<file path="src/rtl/hack_io_port_if.sv">
// Bus between memory_io_bridge and hack_io_port: address, write data/strobe, read data.
interface hack_io_port_if;
    logic [15:0] io_addr;
    logic [15:0] io_data_out;
    logic        io_we;
    logic [15:0] io_data_in;

    modport master (
        output io_addr,
        output io_data_out,
        output io_we,
        input  io_data_in
    );

    modport slave (
        input  io_addr,
        input  io_data_out,
        input  io_we,
        output io_data_in
    );
endinterface

</file>
<file path="src/rtl/hack_io_port.sv">
// Hack I/O window responder: keyboard FIFO (KBD/KSTAT), 8N1 UART transmitter (UTX)
// and a 16-bit LED register. Reads are combinational; writes land on the rising clk edge.
module hack_io_port #(
    parameter int unsigned FIFO_DEPTH   = 8,
    parameter int unsigned CLKS_PER_BIT = 868
) (
    input  logic              clk,
    input  logic              rst_n,
    hack_io_port_if.slave     bus,
    input  logic              key_valid,
    input  logic [15:0]       key_data,
    output logic              uart_tx,
    output logic [15:0]       led
);

    localparam int unsigned PW   = (FIFO_DEPTH > 1) ? $clog2(FIFO_DEPTH) : 1;
    localparam int unsigned CNTW = PW + 1;
    localparam int unsigned CW   = (CLKS_PER_BIT > 1) ? $clog2(CLKS_PER_BIT) : 1;

    typedef logic [PW-1:0]   ptr_t;
    typedef logic [CNTW-1:0] cnt_t;
    typedef logic [CW-1:0]   bcnt_t;

    typedef enum logic [1:0] {StIdle, StStart, StData, StStop} tx_state_e;

    // Address decode
    logic sel_kbd, sel_kstat, sel_utx, sel_led;
    logic wr_kbd, wr_kstat, wr_utx, wr_led;

    assign sel_kbd   = (bus.io_addr == 16'h6000);
    assign sel_kstat = (bus.io_addr == 16'h6001);
    assign sel_utx   = (bus.io_addr == 16'h6002);
    assign sel_led   = (bus.io_addr == 16'h6003);

    assign wr_kbd    = bus.io_we & sel_kbd;
    assign wr_kstat  = bus.io_we & sel_kstat;
    assign wr_utx    = bus.io_we & sel_utx;
    assign wr_led    = bus.io_we & sel_led;

    // ---------------- Keyboard FIFO ----------------
    logic [15:0] mem [FIFO_DEPTH];
    ptr_t        wr_ptr_q, wr_ptr_d;
    ptr_t        rd_ptr_q, rd_ptr_d;
    cnt_t        count_q, count_d;
    logic        ovf_q, ovf_d;
    logic        fifo_empty, fifo_full, do_push, do_pop;

    // FIFO next state; a pop on the same edge frees the slot for a push into a full FIFO
    always_comb begin
        fifo_empty = (count_q == '0);
        fifo_full  = (count_q == cnt_t'(FIFO_DEPTH));
        do_pop     = wr_kbd & ~fifo_empty;
        do_push    = key_valid & (~fifo_full | do_pop);

        wr_ptr_d = do_push ? wr_ptr_q + ptr_t'(1) : wr_ptr_q;
        rd_ptr_d = do_pop  ? rd_ptr_q + ptr_t'(1) : rd_ptr_q;

        count_d = count_q;
        if (do_push && !do_pop) begin
            count_d = count_q + cnt_t'(1);
        end else if (!do_push && do_pop) begin
            count_d = count_q - cnt_t'(1);
        end

        // Clear first so a same-cycle dropped push keeps the flag set
        ovf_d = ovf_q;
        if (wr_kstat) begin
            ovf_d = 1'b0;
        end
        if (key_valid && !do_push) begin
            ovf_d = 1'b1;
        end
    end

    // FIFO pointer/count/overflow state
    always_ff @(posedge clk or negedge rst_n) begin
        if (!rst_n) begin
            wr_ptr_q <= '0;
            rd_ptr_q <= '0;
            count_q  <= '0;
            ovf_q    <= 1'b0;
        end else begin
            wr_ptr_q <= wr_ptr_d;
            rd_ptr_q <= rd_ptr_d;
            count_q  <= count_d;
            ovf_q    <= ovf_d;
        end
    end

    // FIFO storage; contents are don't-care while empty so no reset is needed
    always_ff @(posedge clk) begin
        if (do_push) begin
            mem[wr_ptr_q] <= key_data;
        end
    end

    // ---------------- LED register ----------------
    logic [15:0] led_q;

    // LED register write
    always_ff @(posedge clk or negedge rst_n) begin
        if (!rst_n) begin
            led_q <= 16'h0000;
        end else if (wr_led) begin
            led_q <= bus.io_data_out;
        end
    end

    assign led = led_q;

    // ---------------- UART transmitter ----------------
    tx_state_e tx_state_q;
    bcnt_t     bcnt_q;
    logic [2:0] bit_q;
    logic [7:0] shift_q;
    logic       tx_q;
    logic       bit_done, tx_busy, utx_start;

    assign bit_done  = (bcnt_q == bcnt_t'(CLKS_PER_BIT - 1));
    assign tx_busy   = (tx_state_q != StIdle);
    // The edge that ends STOP may accept the next frame directly
    assign utx_start = wr_utx & ((tx_state_q == StIdle) | ((tx_state_q == StStop) & bit_done));

    // 8N1 frame sequencer with registered serial output
    always_ff @(posedge clk or negedge rst_n) begin
        if (!rst_n) begin
            tx_state_q <= StIdle;
            bcnt_q     <= '0;
            bit_q      <= 3'd0;
            shift_q    <= 8'h00;
            tx_q       <= 1'b1;
        end else begin
            bcnt_q <= bit_done ? '0 : bcnt_q + bcnt_t'(1);
            case (tx_state_q)
                StIdle: begin
                    bcnt_q <= '0;
                    if (utx_start) begin
                        tx_state_q <= StStart;
                        shift_q    <= bus.io_data_out[7:0];
                        tx_q       <= 1'b0;
                    end
                end
                StStart: begin
                    if (bit_done) begin
                        tx_state_q <= StData;
                        tx_q       <= shift_q[0];
                        shift_q    <= shift_q >> 1;
                        bit_q      <= 3'd0;
                    end
                end
                StData: begin
                    if (bit_done) begin
                        if (bit_q == 3'd7) begin
                            tx_state_q <= StStop;
                            tx_q       <= 1'b1;
                        end else begin
                            tx_q    <= shift_q[0];
                            shift_q <= shift_q >> 1;
                            bit_q   <= bit_q + 3'd1;
                        end
                    end
                end
                StStop: begin
                    if (bit_done) begin
                        if (utx_start) begin
                            tx_state_q <= StStart;
                            shift_q    <= bus.io_data_out[7:0];
                            tx_q       <= 1'b0;
                        end else begin
                            tx_state_q <= StIdle;
                        end
                    end
                end
                default: tx_state_q <= StIdle;
            endcase
        end
    end

    assign uart_tx = tx_q;

    // ---------------- Read map ----------------
    logic [6:0] count7;
    assign count7 = 7'(count_q);

    // Combinational read data from address and current state
    always_comb begin
        bus.io_data_in = 16'h0000;
        if (sel_kbd) begin
            bus.io_data_in = fifo_empty ? 16'h0000 : mem[rd_ptr_q];
        end else if (sel_kstat) begin
            bus.io_data_in = {8'h00, count7, ovf_q};
        end else if (sel_utx) begin
            bus.io_data_in = {15'b0, tx_busy};
        end else if (sel_led) begin
            bus.io_data_in = led_q;
        end
    end

endmodule

</file>
<file path="src/flat_wrapper.sv">
// flat-port wrapper written by rule: the top's interface ports become plain ports
module hack_io_port_flat 
#(
    parameter int unsigned FIFO_DEPTH   = 8,
    parameter int unsigned CLKS_PER_BIT = 868
)
  (clk, rst_n, key_valid, key_data, uart_tx, led, bus_io_addr, bus_io_data_out, bus_io_we, bus_io_data_in);
  hack_io_port_if bus_i ();
  input  logic clk;
  input  logic rst_n;
  input  logic key_valid;
  input  logic [15:0] key_data;
  output logic uart_tx;
  output logic [15:0] led;
  input wire logic [$bits(bus_i.io_addr)-1:0] bus_io_addr;
  input wire logic [$bits(bus_i.io_data_out)-1:0] bus_io_data_out;
  input wire logic [$bits(bus_i.io_we)-1:0] bus_io_we;
  output wire logic [$bits(bus_i.io_data_in)-1:0] bus_io_data_in;
  assign bus_i.io_addr = bus_io_addr;
  assign bus_i.io_data_out = bus_io_data_out;
  assign bus_i.io_we = bus_io_we;
  assign bus_io_data_in = bus_i.io_data_in;
  hack_io_port #(.FIFO_DEPTH(FIFO_DEPTH), .CLKS_PER_BIT(CLKS_PER_BIT)) u_core (.clk(clk), .rst_n(rst_n), .bus(bus_i), .key_valid(key_valid), .key_data(key_data), .uart_tx(uart_tx), .led(led));
endmodule
</file>
<file path="config.mk">
export PLATFORM = ihp-sg13g2
export DESIGN_NAME = hack_io_port_flat
export DESIGN_NICKNAME = d
export VERILOG_FILES = /design/src/rtl/hack_io_port_if.sv /design/src/rtl/hack_io_port.sv /design/src/flat_wrapper.sv
export SDC_FILE = /design/constraint.sdc
export NUM_CORES = 1
export LEC_CHECK = 0
export BUFFER_PORTS_ARGS = -buffer_cell sg13g2_buf_2
export CORE_MARGIN = 20
export CORE_UTILIZATION = 50
export DETAILED_ROUTE_END_ITERATION = 7
export GPL_TIMING_DRIVEN = 0
export PLACE_DENSITY_LB_ADDON = 0.05
export SLEW_MARGIN = 20
export SYNTH_ARGS = -nofsm -noshare
export SYNTH_HDL_FRONTEND = slang
export SYNTH_SLANG_ARGS = --single-unit
</file>
<file path="constraint.sdc">
create_clock -name clk -period 1.75 [get_ports clk]
set_clock_uncertainty 0.15 [all_clocks]
set_input_delay 0.175 -clock clk [delete_from_list [all_inputs] [get_ports clk]]
set_output_delay 0.175 -clock clk [all_outputs]
set_load 0.005 [all_outputs]
</file>
# Yosys cells after proc, flatten, opt, wreduce, memory -nomap -nowiden
# Memory sizes are Yosys's and may differ from the RTL's.
# Index checks and enable logic that the tools add are counted.
[totals]
ff_bits = 51
mem_bits_rw = 128
inputBits = 52
out_inout_bits = 33
elab_cells = 96
n_memories = 1
[classes]
addsub = 6
eq_ne = 16
muxes = 36
n_bitwise = 12
reduce_logical = 15
[memory_table]
columns = ["name", "depth", "word_bits", "rd", "rd_clocked_by_memory_dff", "wr", "line_no", "text"]
rows = [
  ["u_core.mem", 8, 16, 1, 0, 1, "hack_io_port.sv:41", "logic [15:0] mem [FIFO_DEPTH];"],
]
[ops]
columns = ["operator", "count"]
rows = [
  ["2-to-1 mux 16 bit", 5],
  ["equality test 16 x 15 -> 1 bit (second input constant)", 4],
  ["2-to-1 mux 8 bit", 5],
  ["one-hot mux 8 bit (4 select lines)", 1],
  ["2-to-1 mux 10 bit", 2],
  ["adder 10 x 1 -> 10 bit (second input constant)", 1],
  ["equality test 10 bit (second input constant)", 1],
  ["2-to-1 mux 1 bit", 10],
  ["2-to-1 mux 2 bit", 5],
  ["!= test 2 x 1 -> 1 bit (second input constant)", 5],
  ["adder 3 x 1 -> 3 bit (second input constant)", 3],
  ["2-to-1 mux 3 bit", 3],
  ["bitwise AND 1 bit", 8],
  ["2-to-1 mux 4 bit", 2],
  ["one-hot mux 2 bit (4 select lines)", 1],
  ["AND reduction 4 bit", 2],
  ["nonzero test 2 bit", 4],
  ["one-hot mux 3 bit (2 select lines)", 1],
  ["AND reduction 5 bit", 1],
  ["adder 4 x 1 -> 4 bit (second input constant)", 1],
  ["equality test 2 bit (second input constant)", 2],
  ["equality test 4 bit (second input constant)", 1],
  ["logical NOT 4 bit", 1],
  ["one-hot mux 1 bit (4 select lines)", 1],
  ["10 further kinds", 15],
]

# Longest topological paths before layout
# Gate-level depths: netlist of the first run.
[logic_depth]
ltp_word = 9
ltp_mapped = 11
ltp_nobuf = 5

# Least setup slack after synthesis of the first run
# Ideal clock, no wire load.
[synth_path]
path_kind = "register -> register"
from = "register u_core.count_q[1]"
to = "memory u_core.mem[3][0]"
setup_ps = 122
t_arrival_ps = 1340
required_time_ps = 1478
path_slack_ps = 138
path_stages_with_launch = 12
n_path_buf = 6
period_less_slack_ps = 1612
cell_sequence = "dfrbpq_1 buf_2 or4_1 and4_1 buf_2 and2_1 buf_8 buf_16 o21ai_1 buf_4 buf_16 mux2_1"
[synth_between]
elab_chain_cells = 7
word_cells_on_any_way = 9
cone_classes = "eq/ne (1); mux (2); bitwise (5); reduce/logical (1)"
[synth_rtl]
columns = ["element", "line_no", "text"]
rows = [
  ["from (decl)", "hack_io_port.sv:44", "cnt_t count_q, count_d;"],
  ["from (signal assigned)", "hack_io_port.sv:85", "count_q <= count_d;"],
  ["logical NOT 4 bit", "hack_io_port.sv:50", "fifo_empty = (count_q == '0);"],
  ["NOT 1 bit", "hack_io_port.sv:52", "do_pop = wr_kbd & ~fifo_empty;"],
  ["bitwise AND 1 bit", "hack_io_port.sv:52", ""],
  ["OR 1 bit (*)", "hack_io_port.sv:53", "do_push = key_valid & (~fifo_full | do_pop);"],
  ["bitwise AND 1 bit (*)", "hack_io_port.sv:53", ""],
  ["2-to-1 mux 1 bit (*)", "hack_io_port.sv:92", "if (do_push) begin"],
  ["2-to-1 mux 1 bit (not written as such) (*)", "hack_io_port.sv:93", "mem[wr_ptr_q] <= key_data;"],
  ["to (decl)", "hack_io_port.sv:41", ""],
]
# Every way passes the cells marked *; elsewhere a longest branch is shown, timed or not.

# Final worst setup path of the first run
[layout_path]
from = "register u_core.rd_ptr_q[0]"
to = "output bus_io_data_in[6]"
[layout_between]
elab_chain_cells = 3
[layout_rtl]
columns = ["element", "line_no", "text"]
rows = [
  ["from (decl)", "hack_io_port.sv:43", "ptr_t rd_ptr_q, rd_ptr_d;"],
  ["from (signal assigned)", "hack_io_port.sv:84", "rd_ptr_q <= rd_ptr_d;"],
  ["memory (8 x 16 bit)", "--", ""],
  ["2-to-1 mux 16 bit", "hack_io_port.sv:189", "bus.io_data_in = fifo_empty ? 16'h0000 : mem[rd_ptr_q];"],
  ["2-to-1 mux 16 bit", "hack_io_port.sv:188", "if (sel_kbd) begin"],
  ["to (decl)", "flat_wrapper.sv:18", "output wire logic [$bits(bus_i.io_data_in)-1:0] bus_io_data_in;"],
]
# Every way passes these cells.

==> metrics.txt, run 1 <==
outcome complete, but fails checks; violated checks max-fanout violations, negative setup slack; worst hold path class in -> reg; worst r2r dst u_core.mem[2][9]; min Tclk post-route 1.79 ns; main flop type after synthesis dfrbpq_1; area added between synthesis and finish 31.5%; setup TNS -0.0485 ns; share of layout cells above drive strength 1 0.212; DR WL Metal4 402 um; Yosys reg bits 179; RSZ-0062 raised after global routing yes; Worst-path clk slew 0.03 ns; CP Launch Type register; area of the multi-input gates 6390 um2; CTS root buf buf_8; RR Startpoint u_core.count_q[3]; DP Cell Count around 900; routed wl Metal3 roughly 15000 um; register area share after synthesis 0.551; CP startpoint u_core.rd_ptr_q[0]; Setup Viol. Count Final 2; Synth Warn # 1; worst vdd ir 20.8 mV; crit path to bus_io_data_in[6]; Syn Inst Count 672; crit path capture type primary output; Via Count 6143; PortBufs 67; Post-Route WL 32500 um; dpl hpwl ~23000 um; max-fanout violation count 1; worst skew pair latency 0.37 ns; CTS sink cnt 179; initial antenna violation count 0; GRT overflow 0; Max Fclk 0.557 GHz; TritonCTS clock tree done; Final ANT Viol Nets 0; Max Cap Violations 0; Hold Vio Cnt, Final 0; Die ar. 47700 um2; Detailed Route Iter0 Violations around 300; Max Root-Sink Buffers 3; die span in y about 220 um; crit path kind reg -> out; Cell Area, Synth 15900 um2; ANT cells 0; HP Start bus_io_addr[1]; placer congestion estimate 0.540; vias in the first global route 6703; post-synth cell types 33; relative slew slack 0.843; Worst R2R Path Depth 9; R2R setup slack 0.06 ns; DR WL/cell between 30 and 40 um; Final WS setup -0.0439 ns; Worst EP required 1.42 ns; Core Footprint 31000 um2; global-route wire length before repair around 49000 um; pwr dens 714 nW/um2; drt pass-1 iters 4; number of core rows 46; CTS buffer count 49; initial core utilization 0.514; Final period util 1.03; Leakage 816 nW; Ports 85; Metal2 Wirelength 17500 um; nets 1076; Worst Tran Pin Value around 0.39 ns; # Taps 0; CTS H-Tree Depth 5; worst-path fanout max 8; pin count of the biggest net entering global routing 17; hold depth 4; Mean Syn Cell Area roughly 24 um2; DR vias/cell 5.94; storage element area 8780 um2; GRT Util Overall 0.0911; Residual DRC 0; Non-Filler Instances between 1000 and 1500; crit path DAT around 1.5 ns; Slew Limit Fails 0; fillers between 1000 and 1500; die width around 220 um
-- cell usage after synthesis, drive strengths merged (7+ instances only) --
library cell    n  share of area
nor3            8         0.0050
mux2          160           0.18
dfrbpq        179           0.55
o21ai          31          0.018
xnor2          11          0.010
nand2          29          0.014
buf            67          0.049
inv            13         0.0044
mux4           32          0.077
nand3           9         0.0051
a221oi          7         0.0064
nor2b          18          0.010
a21oi          25          0.014
nand4           9         0.0062
nor2           28          0.013
and2           11         0.0063
-- worst min path at each step --
stage / endpoint / slack (ns)
final: u_core.uart_tx / 0.05
after global routing: u_core.uart_tx / 0.06
after CTS: u_core.uart_tx / 0.01
after detailed placement: u_core.uart_tx / 0.15
after global placement: u_core.bit_q[2] / 0.15
after floorplan: u_core.bcnt_q[0] / 0.12
-- routing by layer --
metal,share of wire,GRT usage,vias up
Metal5,0,0,-
Metal4,0.012,0.000646,0
Metal3,0.45,0.146,70
Metal2,0.54,0.227,2897
Metal1,-,-,3176
-- where the power goes --
part	switching (mW)	internal, mW
Clock	1.32	2.73
Combinational	0.934	1.76
Sequential	0.529	7.67
-- worst max-delay path, cell delays in order, from the launching register on --
cell      delay [ns]
dfrbpq_2        0.20
buf_16          0.09
buf_16          0.08
buf_16          0.08
mux4_1          0.20
nor2b_2         0.12
a21oi_2         0.04
o21ai_1         0.16
buf_2           0.13
-- logic make-up after synthesis --
logic type,share of synthesized area
xor+xnor,0.0155
compound gates,0.0465
simple gates,0.0742
other cells,0.000456
buf+inv,0.0535
flops,0.551
mux,0.259
-- state kept, by name, summed over array words and instances (netlist names), 2 cells and up --
signal / cells
u_core.bcnt_q: 10
u_core.bit_q: 3
u_core.count_q: 4
u_core.led: 16
u_core.mem: 128
u_core.rd_ptr_q: 3
u_core.shift_q: 8
u_core.tx_state_q: 2
u_core.wr_ptr_q: 3
-- stage by stage --
step / hold slack, ns / cell area (um2) / util / power, mW / setup WS [ns]
after CTS: 0.00952 / 20800 / 0.670 / 15.0 / -0.0376
after global routing: 0.0556 / 20900 / 0.676 / 15.5 / -0.122
final: 0.0543 / 20900 / 0.676 / 15.0 / -0.0439
after detailed placement: 0.154 / 17700 / 0.572 / 10.6 / -0.687
after floorplan: 0.122 / 16800 / - / 9.95 / 0.138
after global placement: 0.149 / 17400 / 0.563 / 10.4 / -0.284
-- repair_timing --
item	CTS	global route
pin swaps	17	15
hold buffers	35	0
resized for setup	115	19
endpoints found under the hold margin	157	0
endpoints found under the setup margin	131	127
setup buffers	29	21
-- area by class of cell --
class                   count  area share
tie cells                 128      0.0444
flip-flops and latches    179       0.419
repair buffers            185       0.112
multi-input cells         412       0.305
plain buffers              56      0.0405
clock inverters            13     0.00338
clock buffers              49      0.0719
inverters                  13     0.00338
-- cells in the final DEF (no fill, tap or decap), types with 11 or more instances in the layout --
cell,instances
dlygate4sd3_1,35
a21oi_2,11
buf_16,29
xnor2_1,11
mux4_1,32
mux2_1,160
o21ai_1,31
tiehi,128
dfrbpq_1,173
buf_2,83
buf_4,16
inv_1,26
a21oi_1,14
nor2b_1,11
buf_1,72
buf_8,55
nor2_1,26
nand2_1,27
Power figures use the tool's default switching activity.
==> run 2, diff against run 1 <==
--- a/config.mk
+++ b/config.mk
@@ -6,7 +6,7 @@
 export NUM_CORES = 1
 export LEC_CHECK = 0
 export BUFFER_PORTS_ARGS = -buffer_cell sg13g2_buf_2
-export CORE_MARGIN = 20
+export CORE_MARGIN = 25
 export CORE_UTILIZATION = 50
 export DETAILED_ROUTE_END_ITERATION = 7
 export GPL_TIMING_DRIVEN = 0
==> metrics.txt, run 2 (synthesized netlist as in run 1, its figures left out) <==
outcome complete, but fails checks; violated checks max-fanout violations; Hold Vio Cnt, Final 0; Worst-path clk slew 0.03 ns; RR Startpoint u_core.count_q[1]; worst r2r dst u_core.mem[1][10]; Die ar. approximately 52000 um2; Max Root-Sink Buffers 3; CTS buffer count 49; Worst R2R Path Depth 9; worst-path fanout max 8; nets 1059; die span in y ~230 um; initial core utilization 0.515; GR Layer Usage Metal4 0; CP Launch Type input port; vias in the first global route 6580; CTS H-Tree Depth 5; Largest Register u_core.mem; CTS sink cnt 179; global-route wire length before repair about 51000 um; routed wl Metal3 14400 um; Leakage roughly 800 nW; Post-Route WL between 30000 and 40000 um; crit path DAT 1.40 ns; storage element area 8780 um2; min Tclk post-route ~1.7 ns; Slew Limit Fails 0; relative slew slack 0.846; Detailed Route Iter0 Violations 316; Final WS setup ~0.02 ns; placer congestion estimate 0.519; Non-Filler Instances ~1000; final hold slack 0.0550 ns; Metal2 Wirelength 19300 um; Setup Viol. Count Final 0; setup TNS 0 ns; pwr dens 719 nW/um2; Via Count 6012; Worst Tran Pin Value 0.385 ns; Final ANT Viol Nets 0; max reg flops ~130; Power, Total 14.9 mW; CTS root buf buf_8; max-fanout violation count 1; area added between synthesis and finish 30.3%; crit path kind in -> out; Max Fclk 0.578 GHz; Max Cap Violations 0; GRT Util Overall 0.0876; CP startpoint bus_io_addr[2]; GRT Metal2 Usage 0.224; worst hold path class in -> reg; Residual DRC 0; initial antenna violation count 0; share of layout cells above drive strength 1 0.208; GRT Metal3 Usage 0.136; worst hold endpoint u_core.uart_tx; Final period util 0.988; DR WL Metal4 408 um; die width 228 um; area of the multi-input gates around 6400 um2; worst vdd ir 6.06 mV; Core Footprint just over 30000 um2; Worst EP required around 1.4 ns; # Taps 0; most frequent cells in the layout 174 x dfrbpq_1, 160 x mux2_1, 128 x tiehi, 82 x buf_2, 56 x buf_1; ANT cells 0; drt pass-1 iters 4; R2R setup slack 0.09 ns; fillers roughly 1400; PortBufs 67; dpl hpwl 25000 um; Ports 85; GR peak layer Metal2; HP Start bus_io_addr[1]; pin count of the biggest net entering global routing 17; TritonCTS clock tree done; RSZ-0062 raised after global routing yes; commonest non-fill, non-tap cell in the layout dfrbpq_1; worst skew pair latency roughly 0.37 ns; DR vias/cell 5.91; GRT overflow 0; crit path capture type primary output; Place WS -0.734 ns; number of core rows 46; DP Cell Count 901; DR WL/cell around 34 um; hold depth 4
-- run 2: changes by cell type in the layout (fill, tap and decap cells not counted), moves of 3 or more --
cell / previous run / this run
buf_1: 72 / 56
buf_4: 16 / 19
a21oi_1: 14 / 19
a21oi_2: 11 / 6
-- run 2: layout make-up --
type,count,share of cell area
Clock inverter,13,0.00341
Buffer,57,0.0416
Tie cell,128,0.0448
Sequential cell,179,0.423
Clock buffer,49,0.0725
Timing Repair Buffer,167,0.104
Inverter,13,0.00341
Multi-Input combinational cell,412,0.307
-- run 2: timing repair --
action / in CTS / in global routing
pin swaps: 13 / 15
gates resized for setup: 110 / 20
setup buffers: 23 / 11
hold endpoints to repair: 155 / 0
hold buffers: 34 / 0
cloned: 0 / 0
setup endpoints to repair: 119 / 108
-- run 2: where the power goes --
part / total (mW) / internal (mW) / switching (mW)
sequential: 8.21 / 7.67 / 0.537
combinational: 2.62 / 1.72 / 0.898
clock: 4.07 / 2.73 / 1.34
-- run 2: worst max-delay path by stage --
stage / end / slack [ns] / cells after the start
detailed placement: u_core.mem[3][5] / -0.73 / 14
global placement: bus_io_data_in[5] / -0.35 / 9
global route: bus_io_data_in[14] / -0.06 / 8
floorplan: u_core.mem[3][0] / 0.14 / 11
finish: bus_io_data_in[14] / 0.02 / 9
CTS: bus_io_data_in[4] / -0.04 / 8
-- run 2: per-stage QoR --
step           utilization  cell area (um2)
6_report             0.671            20700
5_1_grt              0.671            20700
2_1_floorplan            -            16800
4_1_cts              0.668            20600
3_3_place_gp         0.565            17400
3_5_place_dp         0.573            17700
-- run 2: critical path: stages --
cell	delay (ns)
buf_2	0.06
or4_1	0.24
or3_1	0.20
nor2_2	0.09
nand3_1	0.17
buf_4	0.14
buf_16	0.09
o21ai_1	0.12
buf_2	0.12
-- run 2: metal layers --
metal | vias up | share of wire
Metal5 | - | 0
Metal2 | 2807 | 0.57
Metal4 | 0 | 0.012
Metal1 | 3132 | -
Metal3 | 73 | 0.42
==> run 3, diff against run 2 <==
==> constraint.sdc (replaced) <==
create_clock -name clk -period 1.75 [get_ports clk]
set_clock_uncertainty 0.15 [all_clocks]
set_input_delay 0.0875 -clock clk [delete_from_list [all_inputs] [get_ports clk]]
set_output_delay 0.0875 -clock clk [all_outputs]
set_load 0.005 [all_outputs]
==> metrics.txt, run 3 (synthesized netlist as in run 1, its figures left out) <==
CTS H-Tree Depth 5; Max Root-Sink Buffers 3; TritonCTS clock tree done; CTS root buf buf_8; area of the multi-input gates 6320 um2; pwr dens just over 700 nW/um2; worst skew pair latency 0.37 ns; global-route wire length before repair 50700 um; worst path cell trace or4_1, and4_2, buf_1, nand2_2, a21oi_1, buf_4, buf_8, buf_4, mux2_1; Post-Route WL 34400 um; RR Startpoint u_core.count_q[0]; commonest non-fill, non-tap cell in the layout dfrbpq_1; ANT cells 0; worst r2r dst u_core.mem[7][11]; die span in y 228 um; Non-Filler Instances 1029; Largest Register u_core.mem; relative slew slack 0.852; Core Footprint 30900 um2; crit path capture type register; final hold slack 0.0460 ns; max reg flops 128; CP Launch Type register; worst-path fanout max 8; Worst Tran Pin Value 0.371 ns; pin count of the biggest net entering global routing 17; Max Cap Violations 0; crit path DAT 1.81 ns; Ports 85; Slew Limit Fails 0; Worst R2R Path Depth 9; placed instance area 17700 um2; Die ar. about 52000 um2; dpl hpwl 25000 um; DR WL/cell 33.4 um; # Taps 0; number of core rows 46; Place WS -0.734 ns; area added between synthesis and finish 30.3%; most used cell, CP buf_4; worst hold path class in -> reg; setup TNS 0 ns; most frequent cells in the layout 174 x dfrbpq_1, 160 x mux2_1, 128 x tiehi, 81 x buf_2, 65 x buf_1; Power, Total roughly 15 mW; Critical-path top delay cell dfrbpq_2; initial core utilization 0.515; PortBufs 67; outcome complete, but fails checks; crit path kind reg -> reg; slowest cell delay on critical path between 0.2 and 0.25 ns; CP startpoint u_core.count_q[0]; Residual DRC 0; Final WS setup 0.0420 ns; Worst-path clk slew 0.03 ns; initial antenna violation count 0; Via Count between 6000 and 7000; DR vias/cell 5.93; Leakage 808 nW; nets 1070; Detailed Route Iter0 Violations 291; GRT overflow 0; Max Fclk around 0.6 GHz; Final Core Density 0.671; worst vdd ir 6.08 mV; Final period util 0.976; placer congestion estimate 0.519; Final ANT Viol Nets 0; CTS buffer count 49; storage element area 8780 um2; max-fanout violation count 1; violated checks max-fanout violations; Setup Viol. Count Final 0; post-route cell area 20700 um2; die width approximately 230 um; drt pass-1 iters 4; vias in the first global route 6601; DP Cell Count about 900; crit path to u_core.mem[7][11]; min Tclk post-route 1.71 ns; fillers 1395; Hold Vio Cnt, Final 0; GRT Util Overall 0.0879; Worst EP required 1.85 ns; share of layout cells above drive strength 1 0.192; CTS sink cnt 179; R2R setup slack 0.04 ns
## run 3: cell types whose count changed in the layout (fill, tap and decap cells not counted)
cell and change:
a21oi_1 +3, a21oi_2 -3, buf_1 +9, buf_16 -1, buf_2 -1, buf_4 +2
buf_8 -5, dlygate4sd3_1 +7, nor2b_1 +6, nor2b_2 -6
## run 3: cell type report
class,instances,area share
inverter,13,0.00341
sequential,179,0.423
clock inverter,13,0.00341
multi-input combinational,412,0.305
tie,128,0.0448
buffer,58,0.0419
timing repair buffer,177,0.106
clock buffer,49,0.0725
## run 3: routing by layer
| metal | routed length, um | GRT usage | part of all wire |
|---|---|---|---|
| Metal5 | 2 | 0 | 0.000058 |
| Metal4 | 455 | 0.000254 | 0.013 |
| Metal3 | 14400 | 0.135 | 0.42 |
| Metal2 | 19500 | 0.226 | 0.57 |
## run 3: worst min-delay path by stage
stage	startpoint	slack (ns)	cells past startpoint	endpoint
2_1_floorplan	rst_n	0.03	0	u_core.bcnt_q[0]
3_3_place_gp	bus_io_data_out[12]	0.13	2	u_core.led[12]
3_5_place_dp	bus_io_data_out[12]	0.13	2	u_core.led[12]
4_1_cts	bus_io_addr[14]	0.007	6	u_core.count_q[0]
5_1_grt	bus_io_addr[0]	0.03	5	u_core.tx_state_q[0]
6_report	bus_io_addr[0]	0.05	5	u_core.tx_state_q[0]
## run 3: worst max-delay path: cells and delay by family, from the launching register on
kind,cells,cell delay [ns]
DFF,1,0.22
AOI/OAI and AO/OA,1,0.11
and+or+nand+nor,3,0.40
muxes,1,0.18
buffers and inverters,4,0.50
## run 3: power by group
group | internal (mW) | total (mW) | switching [mW]
combinational | 1.70 | 2.59 | 0.893
sequential | 7.67 | 8.21 | 0.541
clock | 2.73 | 4.08 | 1.34
## run 3: timing repair
action,CTS,global route
cloned,0,0
hold buffers,41,0
setup endpoints to repair,119,106
gates resized for setup,88,22
endpoints found under the hold margin,158,0
setup buffers,16,21
pin swaps,6,8
